==> src/rtl/decoder_nto2n_scan_if.sv <==
// Bundle for the decoder's load handshake and decoded outputs.
// Handshake: a load happens on a rising clk edge where in_valid && in_ready. in_ready simply mirrors en.
interface decoder_nto2n_scan_if #(
  parameter int SEL_W = 3
);
  localparam int OUT_W = 2**SEL_W;

  logic             en;
  logic             mode;
  logic             in_valid;
  logic             in_ready;
  logic [SEL_W-1:0] sel;
  logic [OUT_W-1:0] out;
  logic [SEL_W-1:0] idx;
  logic             wrap;

  modport master (
    output en, mode, in_valid, sel,
    input  in_ready, out, idx, wrap
  );

  modport slave (
    input  en, mode, in_valid, sel,
    output in_ready, out, idx, wrap
  );
endinterface

==> src/rtl/decoder_nto2n_scan.sv <==
// Registered N-to-2^N decoder with a load handshake, global enable and auto-scan mode.
// Define DECODER_ACTIVE_LOW_EN for one-cold outputs (all ones when idle or in reset).
module decoder_nto2n_scan #(
  parameter int SEL_W = 3,
  parameter int DWELL = 4
) (
  input  logic                 clk,
  input  logic                 rst_n,
  decoder_nto2n_scan_if.slave  bus,
  output logic [1:0]           o_dbg_state
);
  localparam int OUT_W = 2**SEL_W;
  localparam int CNT_W = ($clog2(DWELL + 1) < 1) ? 1 : $clog2(DWELL + 1);
  localparam logic [CNT_W-1:0] CNT_LAST = CNT_W'(DWELL - 1);
`ifdef DECODER_ACTIVE_LOW_EN
  localparam logic OUT_INV = 1'b1;
`else
  localparam logic OUT_INV = 1'b0;
`endif

  typedef enum logic [1:0] {
    ST_IDLE = 2'd0,
    ST_HOLD = 2'd1,
    ST_SCAN = 2'd2
  } state_t;

  state_t           r_state, w_state_nxt;
  logic [SEL_W-1:0] r_idx, w_idx_nxt;
  logic [CNT_W-1:0] r_cnt, w_cnt_nxt;
  logic             r_wrap, w_wrap_nxt;
  logic [OUT_W-1:0] r_out, w_out_nxt;
  logic             w_load;

  always_ff @(posedge clk or negedge rst_n) begin
    if (!rst_n) begin
      r_state <= ST_IDLE;
      r_idx   <= '0;
      r_cnt   <= '0;
      r_wrap  <= 1'b0;
      r_out   <= {OUT_W{OUT_INV}};
    end else begin
      r_state <= w_state_nxt;
      r_idx   <= w_idx_nxt;
      r_cnt   <= w_cnt_nxt;
      r_wrap  <= w_wrap_nxt;
      r_out   <= w_out_nxt;
    end
  end

  // Enable dominates; a load beats the dwell terminal count.
  always_comb begin
    w_load      = bus.in_valid && bus.en;
    w_state_nxt = r_state;
    w_idx_nxt   = r_idx;
    w_cnt_nxt   = r_cnt;
    w_wrap_nxt  = 1'b0;
    if (!bus.en) begin
      w_state_nxt = ST_IDLE;
      w_cnt_nxt   = '0;
    end else if (w_load) begin
      w_state_nxt = bus.mode ? ST_SCAN : ST_HOLD;
      w_idx_nxt   = bus.sel;
      w_cnt_nxt   = '0;
    end else if (r_state == ST_SCAN) begin
      if (r_cnt == CNT_LAST) begin
        w_cnt_nxt  = '0;
        w_idx_nxt  = r_idx + 1'b1;
        w_wrap_nxt = (r_idx == {SEL_W{1'b1}});
      end else begin
        w_cnt_nxt = r_cnt + 1'b1;
      end
    end
    // Output is decoded from the next index so it is purely registered.
    w_out_nxt = (w_state_nxt == ST_IDLE) ? '0 : (OUT_W'(1) << w_idx_nxt);
    w_out_nxt = w_out_nxt ^ {OUT_W{OUT_INV}};
  end

  assign bus.in_ready = bus.en;
  assign bus.out      = r_out;
  assign bus.idx      = r_idx;
  assign bus.wrap     = r_wrap;
  assign o_dbg_state  = r_state;
endmodule

==> src/flat_wrapper.sv <==
// flat-port wrapper written by rule: the top's interface ports become plain ports
module decoder_nto2n_scan_flat 
#(
  parameter int SEL_W = 3,
  parameter int DWELL = 4
)
  (clk, rst_n, o_dbg_state, bus_en, bus_mode, bus_in_valid, bus_sel, bus_in_ready, bus_out, bus_idx, bus_wrap);
  decoder_nto2n_scan_if #(.SEL_W(SEL_W)) bus_i ();
  input  logic clk;
  input  logic rst_n;
  output logic [1:0] o_dbg_state;
  input wire logic [$bits(bus_i.en)-1:0] bus_en;
  input wire logic [$bits(bus_i.mode)-1:0] bus_mode;
  input wire logic [$bits(bus_i.in_valid)-1:0] bus_in_valid;
  input wire logic [$bits(bus_i.sel)-1:0] bus_sel;
  output wire logic [$bits(bus_i.in_ready)-1:0] bus_in_ready;
  output wire logic [$bits(bus_i.out)-1:0] bus_out;
  output wire logic [$bits(bus_i.idx)-1:0] bus_idx;
  output wire logic [$bits(bus_i.wrap)-1:0] bus_wrap;
  assign bus_i.en = bus_en;
  assign bus_i.mode = bus_mode;
  assign bus_i.in_valid = bus_in_valid;
  assign bus_i.sel = bus_sel;
  assign bus_in_ready = bus_i.in_ready;
  assign bus_out = bus_i.out;
  assign bus_idx = bus_i.idx;
  assign bus_wrap = bus_i.wrap;
  decoder_nto2n_scan #(.SEL_W(SEL_W), .DWELL(DWELL)) u_core (.clk(clk), .rst_n(rst_n), .bus(bus_i), .o_dbg_state(o_dbg_state));
endmodule
==> config.mk <==
export PLATFORM = ihp-sg13g2
export DESIGN_NAME = decoder_nto2n_scan_flat
export DESIGN_NICKNAME = d
export VERILOG_FILES = /design/src/rtl/decoder_nto2n_scan_if.sv /design/src/rtl/decoder_nto2n_scan.sv /design/src/flat_wrapper.sv
export SDC_FILE = /design/constraint.sdc
export NUM_CORES = 1
export LEC_CHECK = 0
export BUFFER_PORTS_ARGS = -buffer_cell sg13g2_buf_4
export CORE_UTILIZATION = 30
export DETAILED_ROUTE_END_ITERATION = 12
export GPL_ROUTABILITY_DRIVEN = 1
export HOLD_SLACK_MARGIN = 0.15
export SLEW_MARGIN = 20
export SYNTH_ARGS = -nofsm -noshare
export SYNTH_HDL_FRONTEND = slang
export SYNTH_SLANG_ARGS = --single-unit
==> constraint.sdc <==
create_clock -name clk -period 2.85 [get_ports clk]
set_input_delay 0 -clock clk [delete_from_list [all_inputs] [get_ports clk]]
set_output_delay 0 -clock clk [all_outputs]
set_load 0.02 [all_outputs]
==> ihp-sg13g2_excerpts/config.mk <==
# Some lines of ihp-sg13g2/config.mk
# The design's config.mk overrides what is set with ?=.
export DONT_USE_CELLS += \
sg13g2_lgcp_1 \
sg13g2_sighold \
sg13g2_slgcp_1 \
sg13g2_dfrbp_2
export IO_PLACER_V ?= Metal2
export IO_PLACER_H ?= Metal3
export MIN_ROUTING_LAYER    ?= Metal2
export MAX_ROUTING_LAYER    ?= Metal5
==> ihp-sg13g2_excerpts/tech.lef <==
# Some lines of ihp-sg13g2/lef/sg13g2_tech.lef
LAYER Metal2
  TYPE ROUTING ;
  DIRECTION VERTICAL ;
  PITCH 0.48 ;
  WIDTH 0.20 ;
END Metal2
LAYER Metal3
  TYPE ROUTING ;
  DIRECTION HORIZONTAL ;
  PITCH 0.42 ;
  WIDTH 0.20 ;
END Metal3
LAYER Metal4
  TYPE ROUTING ;
  DIRECTION VERTICAL ;
  PITCH 0.48 ;
  WIDTH 0.20 ;
END Metal4
LAYER Metal5
  TYPE ROUTING ;
  DIRECTION HORIZONTAL ;
  PITCH 0.42 ;
  WIDTH 0.20 ;
END Metal5
# Some lines of ihp-sg13g2/lef/sg13g2_stdcell.lef
SITE CoreSite
  CLASS CORE ;
  SIZE 0.48 BY 3.78 ;
END CoreSite
==> ihp-sg13g2_excerpts/setRC.tcl <==
# Some lines of ihp-sg13g2/setRC.tcl
# Resistance in kohm and capacitance in pF, per um of wire. Final timing uses extracted values instead.
set_layer_rc -layer Metal2 -resistance 2.53519E-03 -capacitance 1.69121E-04
set_layer_rc -layer Metal3 -resistance 1.54329E-03 -capacitance 1.82832E-04
set_layer_rc -layer Metal4 -resistance 6.31424E-04 -capacitance 1.66454E-04
set_layer_rc -layer Metal5 -resistance 6.84051E-04 -capacitance 8.57431E-05
set_wire_rc -signal -resistance 2.07259E-03 -capacitance 1.73072E-04
set_wire_rc -clock -resistance 2.48603E-03 -capacitance 1.44812E-04
==> ihp-sg13g2_excerpts/cells.lib <==
/* Excerpt of the cell library that the flow read, with its values unchanged. Cells: for some kinds
   of gate, the type with the most total area after synthesis. It also covers part of the worst
   setup path after synthesis. Some of that path's arcs have their delay table, with only the index
   points near the path's slews and loads. Where several tables fit an arc's edges, the slowest sets
   its delay; tables that set no delay on this path are left out. Further tables are examples, with
   their first few index points only. Other cells, attributes and tables are omitted. */
/* ihp-sg13g2/lib/sg13g2_stdcell_typ_1p20V_25C.lib */
library (sg13g2_stdcell_typ_1p20V_25C) {
  delay_model : table_lookup;
  capacitive_load_unit (1,pf);
  leakage_power_unit : "1pW";
  time_unit : "1ns";
  voltage_unit : "1V";
  nom_temperature : 25;
  nom_voltage : 1.2;
  operating_conditions (sg13g2_stdcell_typ_1p20V_25C) {
    process : 1;
    temperature : 25;
    voltage : 1.2;
  }
  power_lut_template (POWER_7x7ds1) {
    variable_1 : input_transition_time;
    variable_2 : total_output_net_capacitance;
  }
  lu_table_template (TIMING_DELAY_7x7ds1) {
    variable_1 : input_net_transition;
    variable_2 : total_output_net_capacitance;
  }
  power_lut_template (passive_POWER_7x1ds1) {
    variable_1 : input_transition_time;
  }
  cell (sg13g2_a221oi_1) {
    area : 14.5152;
    pin (Y) {
      direction : "output";
      function : "!((A1*A2)+(B1*B2)+C1)";
      timing () {
        related_pin : "A1";
        timing_sense : negative_unate;
        timing_type : combinational;
        when : "(A2 * !B1 * !B2 * !C1)";
        cell_fall (TIMING_DELAY_7x7ds1) {
          index_1 ("0.0186, 0.0966");
          index_2 ("0.001, 0.0234, 0.039");
          values ( \
            "0.0513112, 0.151401, 0.216943", \
            "0.0874307, 0.193523, 0.25923" \
          );
        }
      }
    }
    pin (A1) {
      direction : "input";
      capacitance : 0.00296655;
    }
    pin (A2) {
      direction : "input";
      capacitance : 0.00300247;
    }
    pin (B1) {
      direction : "input";
      capacitance : 0.00292453;
    }
    pin (B2) {
      direction : "input";
      capacitance : 0.00302059;
    }
    pin (C1) {
      direction : "input";
      capacitance : 0.0028559;
    }
  }
  cell (sg13g2_and4_1) {
    area : 14.5152;
    pin (X) {
      direction : "output";
      function : "(A*B*C*D)";
      timing () {
        related_pin : "B";
        timing_sense : positive_unate;
        timing_type : combinational;
        cell_rise (TIMING_DELAY_7x7ds1) {
          index_1 ("0.0966, 0.174");
          index_2 ("0.001, 0.0234");
          values ( \
            "0.157046, 0.240545", \
            "0.18056, 0.26552" \
          );
        }
      }
    }
    pin (A) {
      direction : "input";
      capacitance : 0.00236977;
    }
    pin (B) {
      direction : "input";
      capacitance : 0.00249579;
    }
    pin (C) {
      direction : "input";
      capacitance : 0.00249119;
    }
    pin (D) {
      direction : "input";
      capacitance : 0.00249915;
    }
  }
  cell (sg13g2_buf_4) {
    area : 14.5152;
    pin (X) {
      direction : "output";
      function : "A";
      timing () {
        related_pin : "A";
        timing_sense : positive_unate;
        timing_type : combinational;
        cell_rise (TIMING_DELAY_7x7ds1) {
          index_1 ("0.0186, 0.0966");
          index_2 ("0.001, 0.0936");
          values ( \
            "0.0708627, 0.146472", \
            "0.112562, 0.189354" \
          );
        }
      }
    }
    pin (A) {
      direction : "input";
      capacitance : 0.00370215;
    }
  }
  cell (sg13g2_dfrbpq_1) {
    area : 48.9888;
    cell_leakage_power : 510.516;
    pin (Q) {
      direction : "output";
      function : "IQ";
      timing () {
        related_pin : "CLK";
        timing_sense : non_unate;
        timing_type : rising_edge;
        cell_rise (TIMING_DELAY_7x7ds1) {
          index_1 ("0.0186, 0.0966, 0.174");
          index_2 ("0.0234, 0.039");
          values ( \
            "0.221556, 0.264872", \
            "0.259702, 0.303134", \
            "0.28525, 0.328671" \
          );
        }
      }
    }
    pin (CLK) {
      direction : "input";
      capacitance : 0.00276968;
      internal_power () {
        rise_power (passive_POWER_7x1ds1) {
          index_1 ("0.0186, 0.0966, 0.174");
          values ( \
            "0.0110468, 0.0106605, 0.0106869" \
          );
        }
      }
    }
    pin (D) {
      direction : "input";
      capacitance : 0.00141962;
    }
    pin (RESET_B) {
      direction : "input";
      capacitance : 0.00508666;
    }
    ff (IQ,IQN) {
      clear : "RESET_B'";
      clocked_on : "CLK";
      next_state : "D";
    }
  }
  cell (sg13g2_nor2_1) {
    area : 7.2576;
    cell_leakage_power : 82.9235;
    pin (Y) {
      direction : "output";
      function : "!(A+B)";
      timing () {
        related_pin : "A";
        timing_sense : negative_unate;
        timing_type : combinational;
        cell_rise (TIMING_DELAY_7x7ds1) {
          index_1 ("0.0186, 0.0966, 0.174");
          index_2 ("0.001, 0.0234");
          values ( \
            "0.0419479, 0.172917", \
            "0.0656106, 0.20404", \
            "0.078468, 0.231196" \
          );
        }
      }
      internal_power () {
        related_pin : "B";
        rise_power (POWER_7x7ds1) {
          index_1 ("0.0186, 0.0966, 0.174");
          index_2 ("0.001, 0.0234");
          values ( \
            "0.00214703, 0.00254861", \
            "0.00206685, 0.00230515", \
            "0.00221496, 0.00228389" \
          );
        }
      }
    }
    pin (A) {
      direction : "input";
      capacitance : 0.00304068;
    }
    pin (B) {
      direction : "input";
      capacitance : 0.00291906;
    }
  }
  cell (sg13g2_nor2b_2) {
    area : 12.7008;
    pin (Y) {
      direction : "output";
      function : "!(A+!B_N)";
      timing () {
        related_pin : "B_N";
        timing_sense : positive_unate;
        timing_type : combinational;
        cell_rise (TIMING_DELAY_7x7ds1) {
          index_1 ("0.0186, 0.0966, 0.174");
          index_2 ("0.001, 0.0468");
          values ( \
            "0.0785573, 0.213982", \
            "0.116584, 0.252127", \
            "0.14183, 0.278166" \
          );
        }
      }
    }
    pin (A) {
      direction : "input";
      capacitance : 0.00567165;
    }
    pin (B_N) {
      direction : "input";
      capacitance : 0.00268047;
    }
  }
  cell (sg13g2_or2_1) {
    area : 9.072;
    cell_leakage_power : 114.895;
    pin (X) {
      direction : "output";
      function : "(A+B)";
      timing () {
        related_pin : "A";
        timing_sense : positive_unate;
        timing_type : combinational;
        cell_fall (TIMING_DELAY_7x7ds1) {
          index_1 ("0.0966, 0.174");
          index_2 ("0.001, 0.0234");
          values ( \
            "0.122088, 0.187558", \
            "0.142595, 0.209748" \
          );
        }
      }
    }
    pin (A) {
      direction : "input";
      capacitance : 0.00246875;
    }
    pin (B) {
      direction : "input";
      capacitance : 0.00229712;
    }
  }
}
# Cells and area after synthesis, for the excerpt's cell types
[synth_cell_usage] cell="dfrbpq_1" n=17 area_um2=832.8
[synth_cell_usage] cell="nor2_1" n=10 area_um2=72.6
[synth_cell_usage] cell="or2_1" n=5 area_um2=45.4
[synth_cell_usage] cell="a221oi_1" n=2 area_um2=29.0
[synth_cell_usage] cell="and4_1" n=1 area_um2=14.5
[synth_cell_usage] cell="buf_4" n=1 area_um2=14.5
[synth_cell_usage] cell="nor2b_2" n=1 area_um2=12.7
[synth_cell_usage] cell="types not in the excerpt (16)" n=39 area_um2=364.7
[synth_cell_usage] cell="all cells" n=76 area_um2=1386.2

# Slew, load and delay along the worst setup path after synthesis
# Ideal clock, no wire load.
[synth_path_start] kind="reg2reg" launch_clock_arrival_ns=0.0000
[synth_arcs] cell="dfrbpq_1" pins="CLK to Q" edge_in_out="rise to rise" input_transition_ns=0.0000 load_pF=0.0293 arc_delay_ns=0.2289 t_out_ns=0.2289
[synth_arcs] cell="nor2b_2" pins="B_N to Y" edge_in_out="rise to rise" input_transition_ns=0.1269 load_pF=0.0222 arc_delay_ns=0.1895 t_out_ns=0.4184
[synth_arcs] cell="and4_1" pins="B to X" edge_in_out="rise to rise" input_transition_ns=0.1170 load_pF=0.0039 arc_delay_ns=0.1740 t_out_ns=0.5924
[synth_arcs] cell="buf_4" pins="A to X" edge_in_out="rise to rise" input_transition_ns=0.0436 load_pF=0.0192 arc_delay_ns=0.0991 t_out_ns=0.6915
[synth_arcs] cell="a221oi_1" pins="A1 to Y" edge_in_out="rise to fall" input_transition_ns=0.0373 load_pF=0.0118 arc_delay_ns=0.1088 t_out_ns=0.8003
[synth_arcs] cell="or2_1" pins="A to X" edge_in_out="fall to fall" input_transition_ns=0.1173 load_pF=0.0059 arc_delay_ns=0.1420 t_out_ns=0.9423
[synth_arcs] cell="nor2_1" pins="A to Y" edge_in_out="fall to rise" input_transition_ns=0.0392 load_pF=0.0014 arc_delay_ns=0.0506 t_out_ns=0.9930
[synth_path_end] arrival_ns=0.9930 required_time_ns=2.7279 slack_ns=1.7350

==> results.md <==
* Wire length of the first global-routing pass at 4.20 mm
* Drt drc at 0
* Clk pin slew, worst setup/hold paths at 60 ps
* Average wire per standard cell at 21.5 um
* Max stage delay on crit path at 380 ps
* Final Routed Wirelength at 2.52 mm
* Sequential share of the synthesized area at 60.1%
* Max-slew violations at 0
* Hold path depth at 2
* Clk sink count at 17
* Yosys cell types at 23
* Placed inst area at 1710 sq um
* Via density at 5.21
* Max-fanout violation count at 0
* Critical Path Slowest Stage Cell: dlygate4sd3_1
* Vias in the first global route at 644
* Clock tree buffer depth at 2
* Final Cell Area at 1930 sq um
* Die footprint at 10600 sq um
* Endpoint class of the critical path: register
* Tmin final at 1250 ps
* Number of setup buffers added after CTS at 0
* Fin nets at 124
* Final ANT Viol Nets at 0
* I/O Buffers at 22
* Post-CTS Hold Buffers at 10
* Routability congestion estimate at 0.470
* Core Box Area at 4350 sq um
* Post-synth top area share at 60.1%
* Number of synthesized register bits at 17
* Slew headroom at 86.7%
* Status: finished, final reports clean
* Layout Skew at 10.1 ps
* Ports at 23
* Number of setup violations in the final report at 0
* Routed wl Metal4 at 29 um
* CTS H-tree depth at 2
* Unrepaired setup endpoints after global routing: false
* Post_cts resized at 0
* Worst slew pin tran at 334 ps
* Count leader, synth: dfrbpq_1
* Metal3 routed WL at 1.04 mm
* Final Hold Vio Count at 0
* CTS Root Cell: buf_2
* CP Cell Sequence: dlygate4sd3_1 > buf_4 > nand2_1 > dlygate4sd3_1 > a21oi_1 > dlygate4sd3_1
* Buffers plus inverters on the worst setup path at 4
* Vias at 609
* Post-Syn Nets at 84
* Setup Crit Path Kind: in -> reg
* DR top layer: Metal4
* Total track usage at 3.81%
* Largest net degree at the start of global routing at 9
* # diodes at 0
* Post-Syn Instances at 76
* Die Wd at 103 um
* Crit path max-delay family: buffers and inverters
* Fmax at 799 MHz
* Row cnt at 17
* Avg Cell Area, Syn at 18.2 sq um
* Worst-Skew Late Latency at 190 ps
* Pwr/cell area at 261 nW/um^2
* Share of cells above drive strength 1 at 24.8%
* Number of CTS-inserted buffers at 5
* Grt ovf at 0
* Die Height at 103 um
* Initial antenna violation count at 0
* Metal2 wire length at 1.45 mm
* Cells on worst reg2reg path at 5
* Drt pass-1 iters at 4
* Max_cap viols at 0
* CTS tree: built
* Nature of the critical path startpoint: primary input
* Starting Density at 31.9%
* CP Data Arrival Time at 1330 ps
* Tapcell count at 0
* Cell depth of the worst setup path at 6
* Post-Syn Area at 1390 sq um
* WP data required at 2930 ps
* Setup tns final at 0 ps
* Max IR drop VDD at 0.000858 V
* Commonest cells post-synth: dfrbpq_1, nor2_1, nand2_1, or2_1
* Initial DRC Count at 76
* CP most frequent cell: dlygate4sd3_1
* Top FF cell, synth: dfrbpq_1
* Final cycle utilization of the critical path at 43.9%
* Synth warnings at 1
* HP Class: reg -> reg
* DP Wirelength at 1.91 mm
* Max FO, Critical Path at 4
* Pleak at 163 nW
* Synth area leader: dfrbpq_1
* Layout Area Growth over Synthesis at 39.3%
* Top post-synthesis cells by area: dfrbpq_1, nor2_1, or2_1
==> metal layers <==
layer | GRT usage (%) | vias to the layer above
Metal5 | 0 | -
Metal4 | 0 | 0
Metal3 | 5.49 | 4
Metal2 | 10.4 | 258
Metal1 | - | 347
==> logic make-up (layout without fill, tap and decap cells) <==
logic type | count (synthesis) | after routing | share of synthesized area (%)
compound gates | 10 | 10 | 7.33
flops | 17 | 17 | 60.1
simple gates | 40 | 40 | 26.2
buf+inv | 6 | 47 | 3.27
xor+xnor | 3 | 3 | 3.14
==> state kept, by name, summed over array words and instances (netlist names) <==
| signal | cells |
|---|---|
| u_core.bus.out | 8 |
| u_core.bus.idx | 3 |
| u_core.r_cnt | 3 |
| u_core.o_dbg_state | 2 |
| u_core.bus.wrap | 1 |
==> area by class of cell <==
cell class	count	area [sq um]
Inverter	3	16.3
Multi-Input combinational cell	53	508
Sequential cell	17	833
Clock buffer	5	45.4
Fill cell	267	2420
Timing Repair Buffer	36	512
Clock inverter	3	16.3
==> final timing paths <==
check	endpoint	from	slack (ps)
worst max-delay path	u_core.o_dbg_state[1]	bus_in_valid	1600
worst min-delay path	u_core.r_cnt[2]	u_core.r_cnt[2]	290
worst max register to register	u_core.bus.out[0]	u_core.o_dbg_state[1]	1650
worst min register to register	u_core.r_cnt[2]	u_core.r_cnt[2]	290
max in group asynchronous	u_core.r_cnt[1]	rst_n	2200
min in group asynchronous	u_core.bus.out[2]	rst_n	380
==> power by group <==
group	internal [mW]	total (mW)	switching (mW)
Sequential	0.337	0.345	0.00743
Combinational	0.0372	0.0700	0.0328
Clock	0.0379	0.0899	0.0518
==> layout by cell type, fill, tap and decap left out, types with 2 or more instances in the layout <==
| master | netlist | routed |
|---|---|---|
| a21oi_1 | 4 | 4 |
| dlygate4sd3_1 | 0 | 10 |
| nor2b_1 | 2 | 2 |
| nand3_1 | 2 | 2 |
| o21ai_1 | 4 | 4 |
| dfrbpq_1 | 17 | 17 |
| buf_2 | 0 | 5 |
| nand2b_1 | 2 | 2 |
| nor2_1 | 10 | 10 |
| buf_4 | 1 | 22 |
| xnor2_1 | 2 | 2 |
| and2_1 | 2 | 2 |
| nor3_1 | 4 | 4 |
| or2_1 | 5 | 5 |
| inv_1 | 3 | 6 |
| a221oi_1 | 2 | 2 |
| buf_1 | 2 | 4 |
| and3_1 | 3 | 3 |
| nand2_1 | 5 | 5 |
==> through the flow <==
stage               hold slack (ps)  total power [mW]  setup WS [ps]  utilization [%]  std cells
finish                          294             0.505           1600             44.4        117
global route                    322             0.528           1480             44.4        117
CTS                             298             0.509           1620             44.4        117
detailed placement              152             0.412           1670             39.2         99
global placement                153             0.411           1700             39.2         99
floorplan                      90.5             0.379           1730                -         76
==> worst min-delay path, cell delays in order, from the launching register on <==
cell and delay, ps:
dfrbpq_1 200, nand2_1 40, a21oi_1 30
(Power assumes the default switching activity.)
